`config.mk`:
```
export PLATFORM = asap7
export DESIGN_NAME = mem_wide_narrow_arbiter
export DESIGN_NICKNAME = d
export VERILOG_FILES = /design/src/rtl/mem_wide_narrow_arbiter.sv
export SDC_FILE = /design/constraint.sdc
export NUM_CORES = 1
export LEC_CHECK = 0
export BUFFER_PORTS_ARGS = -buffer_cell BUFx2_ASAP7_75t_R
export CORE_MARGIN = 3
export CORE_UTILIZATION = 45
export CORNER = TC
export CTS_BUF_LIST = BUFx2_ASAP7_75t_R
export CTS_CLUSTER_DIAMETER = 40
export DETAILED_ROUTE_END_ITERATION = 12
export PLACE_DENSITY = 0.73
export SYNTH_ARGS = -nofsm -noshare
export SYNTH_HDL_FRONTEND = slang
export SYNTH_SLANG_ARGS = --single-unit
```
`constraint.sdc`:
```
# times in ps, capacitances in fF
create_clock -name clk_i -period 320 [get_ports clk_i]
set_input_delay 16 -clock clk_i [delete_from_list [all_inputs] [get_ports clk_i]]
set_output_delay 16 -clock clk_i [all_outputs]
set_load 2 [all_outputs]
```
`src/rtl/mem_wide_narrow_arbiter.sv`:
```
// Wide/narrow memory arbiter: drives the registered wide-select for the bank mux
// and tracks fixed-latency read responses for both sides.
module mem_wide_narrow_arbiter #(
    parameter int unsigned NrPorts       = 4,
    parameter int unsigned MemoryLatency = 1,
    parameter int unsigned MaxWideBurst  = 8,
    parameter int unsigned MaxWideWait   = 4
) (
    input  logic                                 clk_i,
    input  logic                                 rst_i,
    input  logic                                 wide_q_valid_i,
    input  logic                                 wide_q_write_i,
    output logic                                 wide_q_ready_o,
    input  logic [NrPorts-1:0]                   narrow_q_valid_i,
    input  logic [NrPorts-1:0]                   narrow_q_ready_i,
    input  logic [NrPorts-1:0]                   narrow_q_write_i,
    output logic                                 sel_wide_o,
    output logic                                 wide_p_valid_o,
    output logic [NrPorts-1:0]                   narrow_p_valid_o,
    output logic [$clog2(MemoryLatency+1)-1:0]   wide_outstanding_o
);

    localparam int unsigned CntW = $clog2(MemoryLatency + 1);
    localparam int unsigned BW   = $clog2(MaxWideBurst + 1);
    localparam int unsigned WW   = $clog2(MaxWideWait + 1);

    typedef enum logic {
        S_NARROW = 1'b0,
        S_WIDE   = 1'b1
    } state_e;

    state_e r_state, w_state_nxt;
    logic [BW-1:0] r_burst, w_burst_nxt;
    logic [WW-1:0] r_wait, w_wait_nxt;

    logic [MemoryLatency-1:0]              r_wide_sr;
    logic [MemoryLatency-1:0][NrPorts-1:0] r_nar_sr;

    logic               w_narrow_pend;
    logic               w_wide_hs;
    logic [NrPorts-1:0] w_nar_hs;
    logic [CntW-1:0]    w_outstanding;

    assign w_narrow_pend = |narrow_q_valid_i;
    assign sel_wide_o    = (r_state == S_WIDE);
    assign wide_q_ready_o = sel_wide_o;

    assign w_wide_hs = wide_q_valid_i & sel_wide_o & ~wide_q_write_i;
    assign w_nar_hs  = narrow_q_valid_i & narrow_q_ready_i & ~narrow_q_write_i;

    // Burst limit uses >= so a saturated counter still yields to late narrow traffic.
    always_comb begin
        w_state_nxt = r_state;
        w_burst_nxt = r_burst;
        w_wait_nxt  = '0;
        unique case (r_state)
            S_NARROW: begin
                if (wide_q_valid_i) begin
                    if (!w_narrow_pend || r_wait == WW'(MaxWideWait - 1)) begin
                        w_state_nxt = S_WIDE;
                    end else begin
                        w_wait_nxt = r_wait + WW'(1);
                    end
                end
            end
            S_WIDE: begin
                if (!wide_q_valid_i ||
                    (w_narrow_pend && r_burst >= BW'(MaxWideBurst - 1))) begin
                    w_state_nxt = S_NARROW;
                    w_burst_nxt = '0;
                end else if (r_burst != BW'(MaxWideBurst)) begin
                    w_burst_nxt = r_burst + BW'(1);
                end
            end
            default: begin
                w_state_nxt = S_NARROW;
            end
        endcase
    end

    always_ff @(posedge clk_i) begin
        if (rst_i) begin
            r_state   <= S_NARROW;
            r_burst   <= '0;
            r_wait    <= '0;
            r_wide_sr <= '0;
            r_nar_sr  <= '0;
        end else begin
            r_state     <= w_state_nxt;
            r_burst     <= w_burst_nxt;
            r_wait      <= w_wait_nxt;
            r_wide_sr[0] <= w_wide_hs;
            r_nar_sr[0]  <= w_nar_hs;
            for (int i = 1; i < MemoryLatency; i++) begin
                r_wide_sr[i] <= r_wide_sr[i-1];
                r_nar_sr[i]  <= r_nar_sr[i-1];
            end
        end
    end

    always_comb begin
        w_outstanding = '0;
        for (int i = 0; i < MemoryLatency; i++) begin
            w_outstanding = w_outstanding + CntW'(r_wide_sr[i]);
        end
    end

    assign wide_p_valid_o     = r_wide_sr[MemoryLatency-1];
    assign narrow_p_valid_o   = r_nar_sr[MemoryLatency-1];
    assign wide_outstanding_o = w_outstanding;

endmodule

```
==> results of run 1 <==
## cell families after synthesis
logic type,Yosys count,share of synthesized area (%)
DFF,13,43.62
xor gates and xnor gates,2,3.691
and+or+nand+nor,23,26.17
buffers and inverters,23,14.43
AOI/OAI and AO/OA,8,12.08
## flip-flops by register name, summed over array words and instances, names as in the netlist
| register | cells |
|---|---|
| wide_p_valid_o | 1 |
| r_burst | 4 |
| narrow_p_valid_o | 4 |
| sel_wide_o | 1 |
| r_wait | 3 |
## critical path: stages (launching register included)
cell      delay, ps
DFFHQNx1         79
OR3x1            46
NOR2x1           14
XNOR2x2          36
OA211x2          34
## cell usage after synthesis, types with 2 or more instances
cell / number / area share (%)
BUFx2: 3 / 2.5
AND2x2: 5 / 5.0
NOR2x1: 2 / 2.0
OA211x2: 2 / 2.7
OR3x1: 3 / 3.0
DFFHQNx1: 13 / 44
AND4x2: 2 / 2.7
AND4x1: 6 / 7.0
INVx1: 17 / 8.6
OR4x1: 3 / 3.5
## per-layer routing
metal  routed length [um]  vias to the layer above  share of wire, %  GRT usage [%]
M7                      0                        -                 0              0
M6                      0                        0                 0              0
M5                     54                        0                25          3.607
M4                     21                       30               9.8          1.606
M3                     86                       40                40          4.218
M2                     52                      323                24          3.405
M1                      -                      289                 -              -
## through the flow
step	instance area (sq um)	setup slack (ps)	hold WS [ps]	power, mW	std cells
after detailed placement	10.79	110.5	35.38	0.06058	117
after CTS	11.81	108.5	2.931	0.08859	131
after global routing	11.81	103.3	3.808	0.09048	131
after global placement	10.79	110.4	35.28	0.06047	117
final	11.81	108.0	3.549	0.08824	131
after floorplan	8.690	127.2	11.69	0.05619	69
## power by group through the flow
stage	Combinational, mW	Clock (mW)	Sequential (mW)
after floorplan	0.00478	0	0.0514
after global placement	0.00887	0	0.0516
after detailed placement	0.00895	0	0.0516
after CTS	0.0106	0.0284	0.0496
after global routing	0.0112	0.0296	0.0496
final	0.0106	0.0281	0.0496
## cell type report
| cell class | count | area [sq um] |
|---|---|---|
| Timing Repair Buffer | 33 | 2.406 |
| Tap cell | 30 | 0.8748 |
| Sequential cell | 13 | 3.791 |
| Clock buffer | 4 | 0.2916 |
| Fill cell | 80 | 5.686 |
| Inverter | 18 | 0.8019 |
| Multi-Input combinational cell | 33 | 3.645 |
## worst paths after layout
path	startpoint	end	slack [ps]	cells past startpoint
worst max-delay path	sel_wide_o	r_burst[3]	108	4
worst min-delay path	rst_i	sel_wide_o	4	3
worst min register to register	r_wait[0]	r_wait[0]	72	1
worst max register to register	sel_wide_o	r_burst[3]	108	4
## repair_timing
action                    in CTS  in global routing
hold buffers                  10                  0
hold endpoints to repair       6                  0
setup buffers                  0                  0
==> results.md, run 1 <==
* Status: finished clean
* Final WL at 215 um
* Core area at 17.50 sq um
* DRC at 0
* Skew-Pair Late Insertion Delay at 41 ps
* Final Util at 67.50%
* IO Port Bufs at 23
* Hold Violations, Final at 0
* Share of layout cells above drive strength 1 at 50.50%
* DR pass1 iterations at 2
* Clock Sinks at 13
* Synth async-reset ratio at 0%
* Most used DFF post-synth: DFFHQNx1
* Nets@finish at 118
* Worst-Margin Slew at 69.57 ps
* Mean Syn Cell Area at 0.1259 sq um
* Clock tree buffer depth at 2
* Psw at 20.62 uW
* Iteration-0 DRC count of the detailed router at 14
* Clock skew at 2.636 ps
* Io pins at 24
* CTS tree: done
* Endpoints failing setup at 0
* Most common cell after layout, fill and taps aside: BUFx2
* Crit path DAT at 252 ps
* GR Overflow Total at 0
* CP Max Fanout at 9
* Unique cell type count in the Yosys netlist at 23
* DR vias/cell at 5.206
* Critical path type: flop to flop
* Cell row count at 15
* Pin count of the biggest net entering global routing at 12
* # Max-Cap Violations at 0
* Static Leak at 10.33 nW
* #FFs+latches synth at 13
* H-tree Lvls at 1
* # diodes at 0
* Req. time, crit path at 360 ps
* Clock power frac at 31.8%
* Initial core utilization at 49.67%
* Vias in the first global route at 768
* Post-synthesis cell count at 69
* Logic pwr share at 12.0%
* Synthesized area at 8.690 sq um
* Synth warnings at 1
* CP Launch Type: flop
* GR Util All Layers at 2.534%
* Routability cong. at 0.4759
* Clock transition at the registers of the reported paths at 24 ps
* Wire per inst at 1.641 um
* Int Pwr at 67.61 uW
* Die H at 10.39 um
* CP Capture Type: flop
* Post-DP HPWL at 180.3 um
* Global-route wire length before repair at 338 um
* Die ar. at 108.0 sq um
* Root Driver: BUFx2
* Unrepaired setup endpoints after global routing: false
* Slew Limit Fails at 0
* Post-route ant nets at 0
* Final period util at 66.25%
* P&R area growth vs syn at 35.90%
* Most frequent cells in the layout: BUFx2, INVx1, DFFHQNx1
* Post-layout min period at 212.0 ps
* Vias at 682
* Sw Share at 23.37%
* Syn Nets at 85
* Fmax at 4.717 GHz
* Cell Pwr Density at 7472 nW/um^2
* Setup TNS at 0 ps
* Worst min path class: primary input to flop
* Slew headroom at 78.26%
* Peak supply drop at 2.184 mV
* CTS resizes at 0
* Sequential share of the synthesized area at 43.62%
* CTS buffer count at 3
* Sequential Power Share at 56.2%
* DIE WIDTH at 10.39 um
Note: power is estimated with default switching activity, not from simulation.
==> run 2: changes to the inputs <==
==> constraint.sdc (replaced) <==
# times in ps, capacitances in fF
create_clock -name clk_i -period 222 [get_ports clk_i]
set_input_delay 11.1 -clock clk_i [delete_from_list [all_inputs] [get_ports clk_i]]
set_output_delay 11.1 -clock clk_i [all_outputs]
set_load 2 [all_outputs]
==> results.md, run 2 (synthesis gave the netlist of run 1 again) <==
* CP Capture Type: flop
* Req. time, crit path at 256 ps (-104 ps)
* Hold wc startpoint: narrow_q_ready_i[2]
* DIE WIDTH at 10.39 um (unchanged)
* Reg2Reg Capture Point: sel_wide_o
* Root Driver: BUFx2
* Die H at 10.39 um (unchanged)
* Hold path depth at 3 (unchanged)
* Post-CTS Setup Repair Bufs at 0 (unchanged)
* Global-route wire length before repair at 326 um (-3.6%)
* GR Util All Layers at 2.458% (-0.076 points)
* Io pins at 24 (unchanged)
* Reg2reg start: r_burst[0]
* Vias at 715 (+4.8%)
* GR Overflow Total at 0 (unchanged)
* Pin count of the biggest net entering global routing at 12 (unchanged)
* # diodes at 0 (unchanged)
* Vias in the first global route at 728 (-5.2%)
* Peak supply drop at 3.355 mV (+54%)
* DR pass1 iterations at 3 (+1)
* Crit path DAT at 236 ps (-16 ps)
* Setup WS pre-CTS at 23.29 ps (-87.18 ps)
* Status: finished clean
* Skew-Pair Late Insertion Delay at 42 ps (about the same)
* Filler cells at 90 (+13%)
* Iteration-0 DRC count of the detailed router at 11 (-3)
* Routability cong. at 0.4850 (+1.9%)
* Fmax at 4.942 GHz (+4.8%)
* Post-DP HPWL at 175.1 um (-2.9%)
* DRC at 0 (unchanged)
* Slew Limit Fails at 0 (unchanged)
* Core area at 17.50 sq um (unchanged)
* H-tree Lvls at 1 (unchanged)
* Most frequent cells in the layout: BUFx2, INVx1, DFFHQNx1
* Unrepaired setup endpoints after global routing: false
* Worst min path class: primary input to flop
* Cell Pwr Density at 10400 nW/um^2 (+39%)
* Hold Violations, Final at 0 (unchanged)
* Worst-Margin Slew at 69.23 ps (-0.3382 ps)
* Wire per inst at 1.558 um (-5.1%)
* P&R area growth vs syn at 42.28%
* CTS resizes at 0 (unchanged)
* Final WL at 215 um (unchanged)
* IO Port Bufs at 23 (unchanged)
* Nets@finish at 125 (+5.9%)
* Reg2reg setup slack at 20 ps (-88 ps)
* Setup TNS at 0 ps (unchanged)
* Critical path type: flop to flop
* Worst reg-to-reg path cell count at 5 (+1)
* Final period util at 91.15% (+25 points)
* Clock Sinks at 13 (unchanged)
* Most common cell after layout, fill and taps aside: BUFx2
* Clock transition at the registers of the reported paths at 24 ps (about the same)
* Static Leak at 11.27 nW (+9.1%)
* Cell row count at 15 (unchanged)
* Post-layout min period at 202.4 ps (-9.633 ps)
* Slew headroom at 78.37% (+0.11 points)
* Initial core utilization at 49.67% (unchanged)
* Hold path endpoint: narrow_p_valid_o[2]
* Crit path setup slack, layout at 19.65 ps (-88.37 ps)
* Clock skew at 2.814 ps (+0.1772 ps)
* DR vias/cell at 5.181 (-0.48%)
* CTS tree: done
* Power, Total at 128.6 uW (+46%)
* Clock tree buffer depth at 2 (unchanged)
* Share of layout cells above drive strength 1 at 53.70% (+3.2 points)
* Endpoints failing setup at 0 (unchanged)
* Die ar. at 108.0 sq um (unchanged)
* CP Max Fanout at 5 (-4)
* CP Launch Type: flop
* # Max-Cap Violations at 0 (unchanged)
* Hold Buf Count CTS at 14 (+4)
* Post-route ant nets at 0 (unchanged)
* CTS buffer count at 3 (unchanged)
run 2: report_power, final:
group          total (mW)  switching [mW]  leakage [nW]  internal [mW]
sequential         0.0714        0.000938          2.86         0.0704
clock              0.0406          0.0223         0.273         0.0183
combinational      0.0166         0.00687          8.14        0.00970
run 2: worst max path at each step:
stage / start / to / slack (ps) / cells after the start
6_report: r_burst[0] / sel_wide_o / 20 / 5
2_1_floorplan: sel_wide_o / r_burst[3] / 29 / 5
3_3_place_gp: r_burst[0] / r_burst[0] / 24 / 4
3_5_place_dp: r_burst[0] / r_burst[0] / 23 / 4
4_1_cts: r_burst[0] / sel_wide_o / 21 / 5
5_1_grt: r_burst[0] / sel_wide_o / 15 / 5
run 2: through the flow:
step,area [sq um],utilization [%],hold WS [ps],std cells
after floorplan,8.690,-,6.793,69
after global placement,11.05,63.17,30.59,120
after detailed placement,11.05,63.17,30.58,120
after CTS,12.36,70.67,0.1768,138
after global routing,12.36,70.67,0.1490,138
final,12.36,70.67,1.311,138
run 2: layout make-up:
class	instances	area, sq um	share of cell area [%]
repair buffers	40	2.960	23.94
multi-input cells	33	3.645	29.48
clock buffers	4	0.2916	2.358
well taps	30	0.8748	7.075
flip-flops and latches	13	3.791	30.66
inverters	18	0.8019	6.486
run 2: critical path: stages (launching register included):
cell      delay [ps]
DFFHQNx1          69
NOR3x1            33
OR3x1             35
AND2x2            22
AOI211x1          14
BUFx2             20
run 2: per-layer routing:
| layer | wire length (um) | track usage [%] | share of wire [%] | vias to the layer above |
|---|---|---|---|---|
| M1 | - | - | - | 303 |
| M2 | 64 | 3.774 | 30 | 349 |
| M3 | 84 | 3.915 | 39 | 33 |
| M4 | 15 | 1.351 | 7.0 | 28 |
| M5 | 51 | 3.386 | 24 | 2 |
| M6 | 0 | 0 | 0 | 0 |
| M7 | 0 | 0 | 0 | - |
==> run 3: changes to the inputs <==
==> constraint.sdc (replaced) <==
# times in ps, capacitances in fF
create_clock -name clk_i -period 210 [get_ports clk_i]
set_input_delay 10.5 -clock clk_i [delete_from_list [all_inputs] [get_ports clk_i]]
set_output_delay 10.5 -clock clk_i [all_outputs]
set_load 2 [all_outputs]
==> results.md, run 3 (synthesis gave the netlist of run 1 again) <==
* Worst-Margin Slew at 73.68 ps (+4.451 ps)
* Post-DP HPWL at 176.7 um (+0.91%)
* # diodes at 0 (unchanged)
* Power, Total at 138.3 uW (+7.6%)
* Fmax at 5.031 GHz (+1.8%)
* Sequential Power Share at 54.5% (-1.0 points)
* DRC at 0 (unchanged)
* Crit path DAT at 230 ps (-6 ps)
* Vias at 724 (+1.3%)
* Root Driver: BUFx2
* Global-route wire length before repair at 345 um (+5.8%)
* Most common cell after layout, fill and taps aside: BUFx2
* Worst path cell trace: NOR3x1, OR3x1, AND2x2, AOI211x1, BUFx2
* Unrepaired setup endpoints after global routing: false
* Cell row count at 15 (unchanged)
* Peak supply drop at 4.355 mV (+30%)
* CP Max Fanout at 3 (-2)
* CP Launch Type: flop
* Core area at 17.50 sq um (unchanged)
* Initial core utilization at 49.67% (unchanged)
* Hold Violations, Final at 0 (unchanged)
* CTS buffer count at 3 (unchanged)
* Filler cells at 90 (unchanged)
* DIE WIDTH at 10.39 um (unchanged)
* Post-route non-filler standard cell count at 143 (+3.6%)
* Clock power frac at 31.7% (about the same)
* Post-route ant nets at 0 (unchanged)
* Die H at 10.39 um (unchanged)
* Int Pwr at 105.1 uW (+6.7%)
* Endpoints failing setup at 0 (unchanged)
* Slew headroom at 76.98% (-1.4 points)
* Most frequent cells in the layout: BUFx2, INVx1, DFFHQNx1
* Post-CTS Setup Repair Bufs at 0 (unchanged)
* Skew-Pair Late Insertion Delay at 42 ps (about the same)
* Worst min path class: primary input to flop
* DP Cell Count at 121 (+0.83%)
* Share of layout cells above drive strength 1 at 55.75% (+2.0 points)
* Psw at 33.25 uW (+10%)
* Final WL at 229 um (+6.5%)
* Clock Sinks at 13 (unchanged)
* Vias in the first global route at 754 (+3.6%)
* Final Util at 72.83% (+2.2 points)
* DR pass1 iterations at 4 (+1)
* Cell Pwr Density at 10850 nW/um^2 (+4.4%)
* Static Leak at 11.75 nW (+4.2%)
* IO Port Bufs at 23 (unchanged)
* GR Overflow Total at 0 (unchanged)
* Clock transition at the registers of the reported paths at 24 ps (about the same)
* Routability cong. at 0.4887 (+0.76%)
* Slew Limit Fails at 0 (unchanged)
* Crit-path slowest cell: DFFHQNx1
* H-tree Lvls at 1 (unchanged)
* Logic pwr share at 13.8% (+0.9 points)
* Nets@finish at 130 (+4.0%)
* Die ar. at 108.0 sq um (unchanged)
* Wire per inst at 1.601 um (+2.8%)
* GR Util All Layers at 2.603% (+0.14 points)
* Iteration-0 DRC count of the detailed router at 31 (+20)
* Pin count of the biggest net entering global routing at 12 (unchanged)
* P&R area growth vs syn at 46.64%
* Req. time, crit path at 241 ps (-14 ps)
* Post-layout min period at 198.8 ps (-3.602 ps)
* Final period util at 94.64% (+3.5 points)
* Hold Buf Count CTS at 17 (+3)
* CP peak stage delay at 66 ps (-3 ps)
* Sw Share at 24.04% (+0.59 points)
* DR vias/cell at 5.063 (-2.3%)
* Critical path type: flop to flop
* CTS resizes at 0 (unchanged)
* # Max-Cap Violations at 0 (unchanged)
* CP Capture Type: flop
* Status: finished clean
* CTS tree: done
* Setup TNS at 0 ps (unchanged)
* Io pins at 24 (unchanged)
* Clock skew at 3.026 ps (+0.2123 ps)
* Clock tree buffer depth at 2 (unchanged)
## run 3: worst paths after layout
path,from,endpoint,slack [ps],cells after the start
worst max register to register,r_burst[0],sel_wide_o,11,5
worst max-delay path,r_burst[0],sel_wide_o,11,5
worst min register to register,r_wait[0],r_wait[0],71,1
worst min-delay path,narrow_q_valid_i[3],narrow_p_valid_o[3],2,3
## run 3: through the flow
stage	instance area, sq um	worst slack, ps	hold slack (ps)
finish	12.74	11.25	1.822
detailed placement	11.14	16.98	29.54
CTS	12.67	14.02	0.4492
global placement	11.14	17.38	29.42
floorplan	8.690	17.17	6.193
global route	12.74	5.796	1.078
## run 3: area by class of cell
type                       instances  area, sq um  area share [%]
sequential                        13        3.791           29.75
multi-input combinational         33        3.645           28.60
timing repair buffer              45        3.339           26.20
tap                               30       0.8748           6.865
inverter                          18       0.8019           6.293
clock buffer                       4       0.2916           2.288
## run 3: routing by layer
layer / global-route usage [%] / vias up / wire length [um]
M4: 1.570 / 25 / 22
M6: 0 / 0 / 0
M2: 3.840 / 343 / 62
M7: 0 / - / 0
M1: - / 313 / -
M3: 4.742 / 43 / 107
M5: 2.834 / 0 / 37
## run 3: critical path, delay by kind of cell (launching register included)
family,cells,cell delay [ps]
compound gates,1,15
buf+inv,1,21
flops,1,66
simple gates,3,87
## run 3: power by group through the flow
stage	clock network [mW]	registers, mW	logic (mW)
floorplan	0	0.0783	0.00728
global placement	0	0.0785	0.0141
detailed placement	0	0.0785	0.0142
CTS	0.0438	0.0754	0.0186
global route	0.0465	0.0754	0.0201
finish	0.0438	0.0754	0.0191
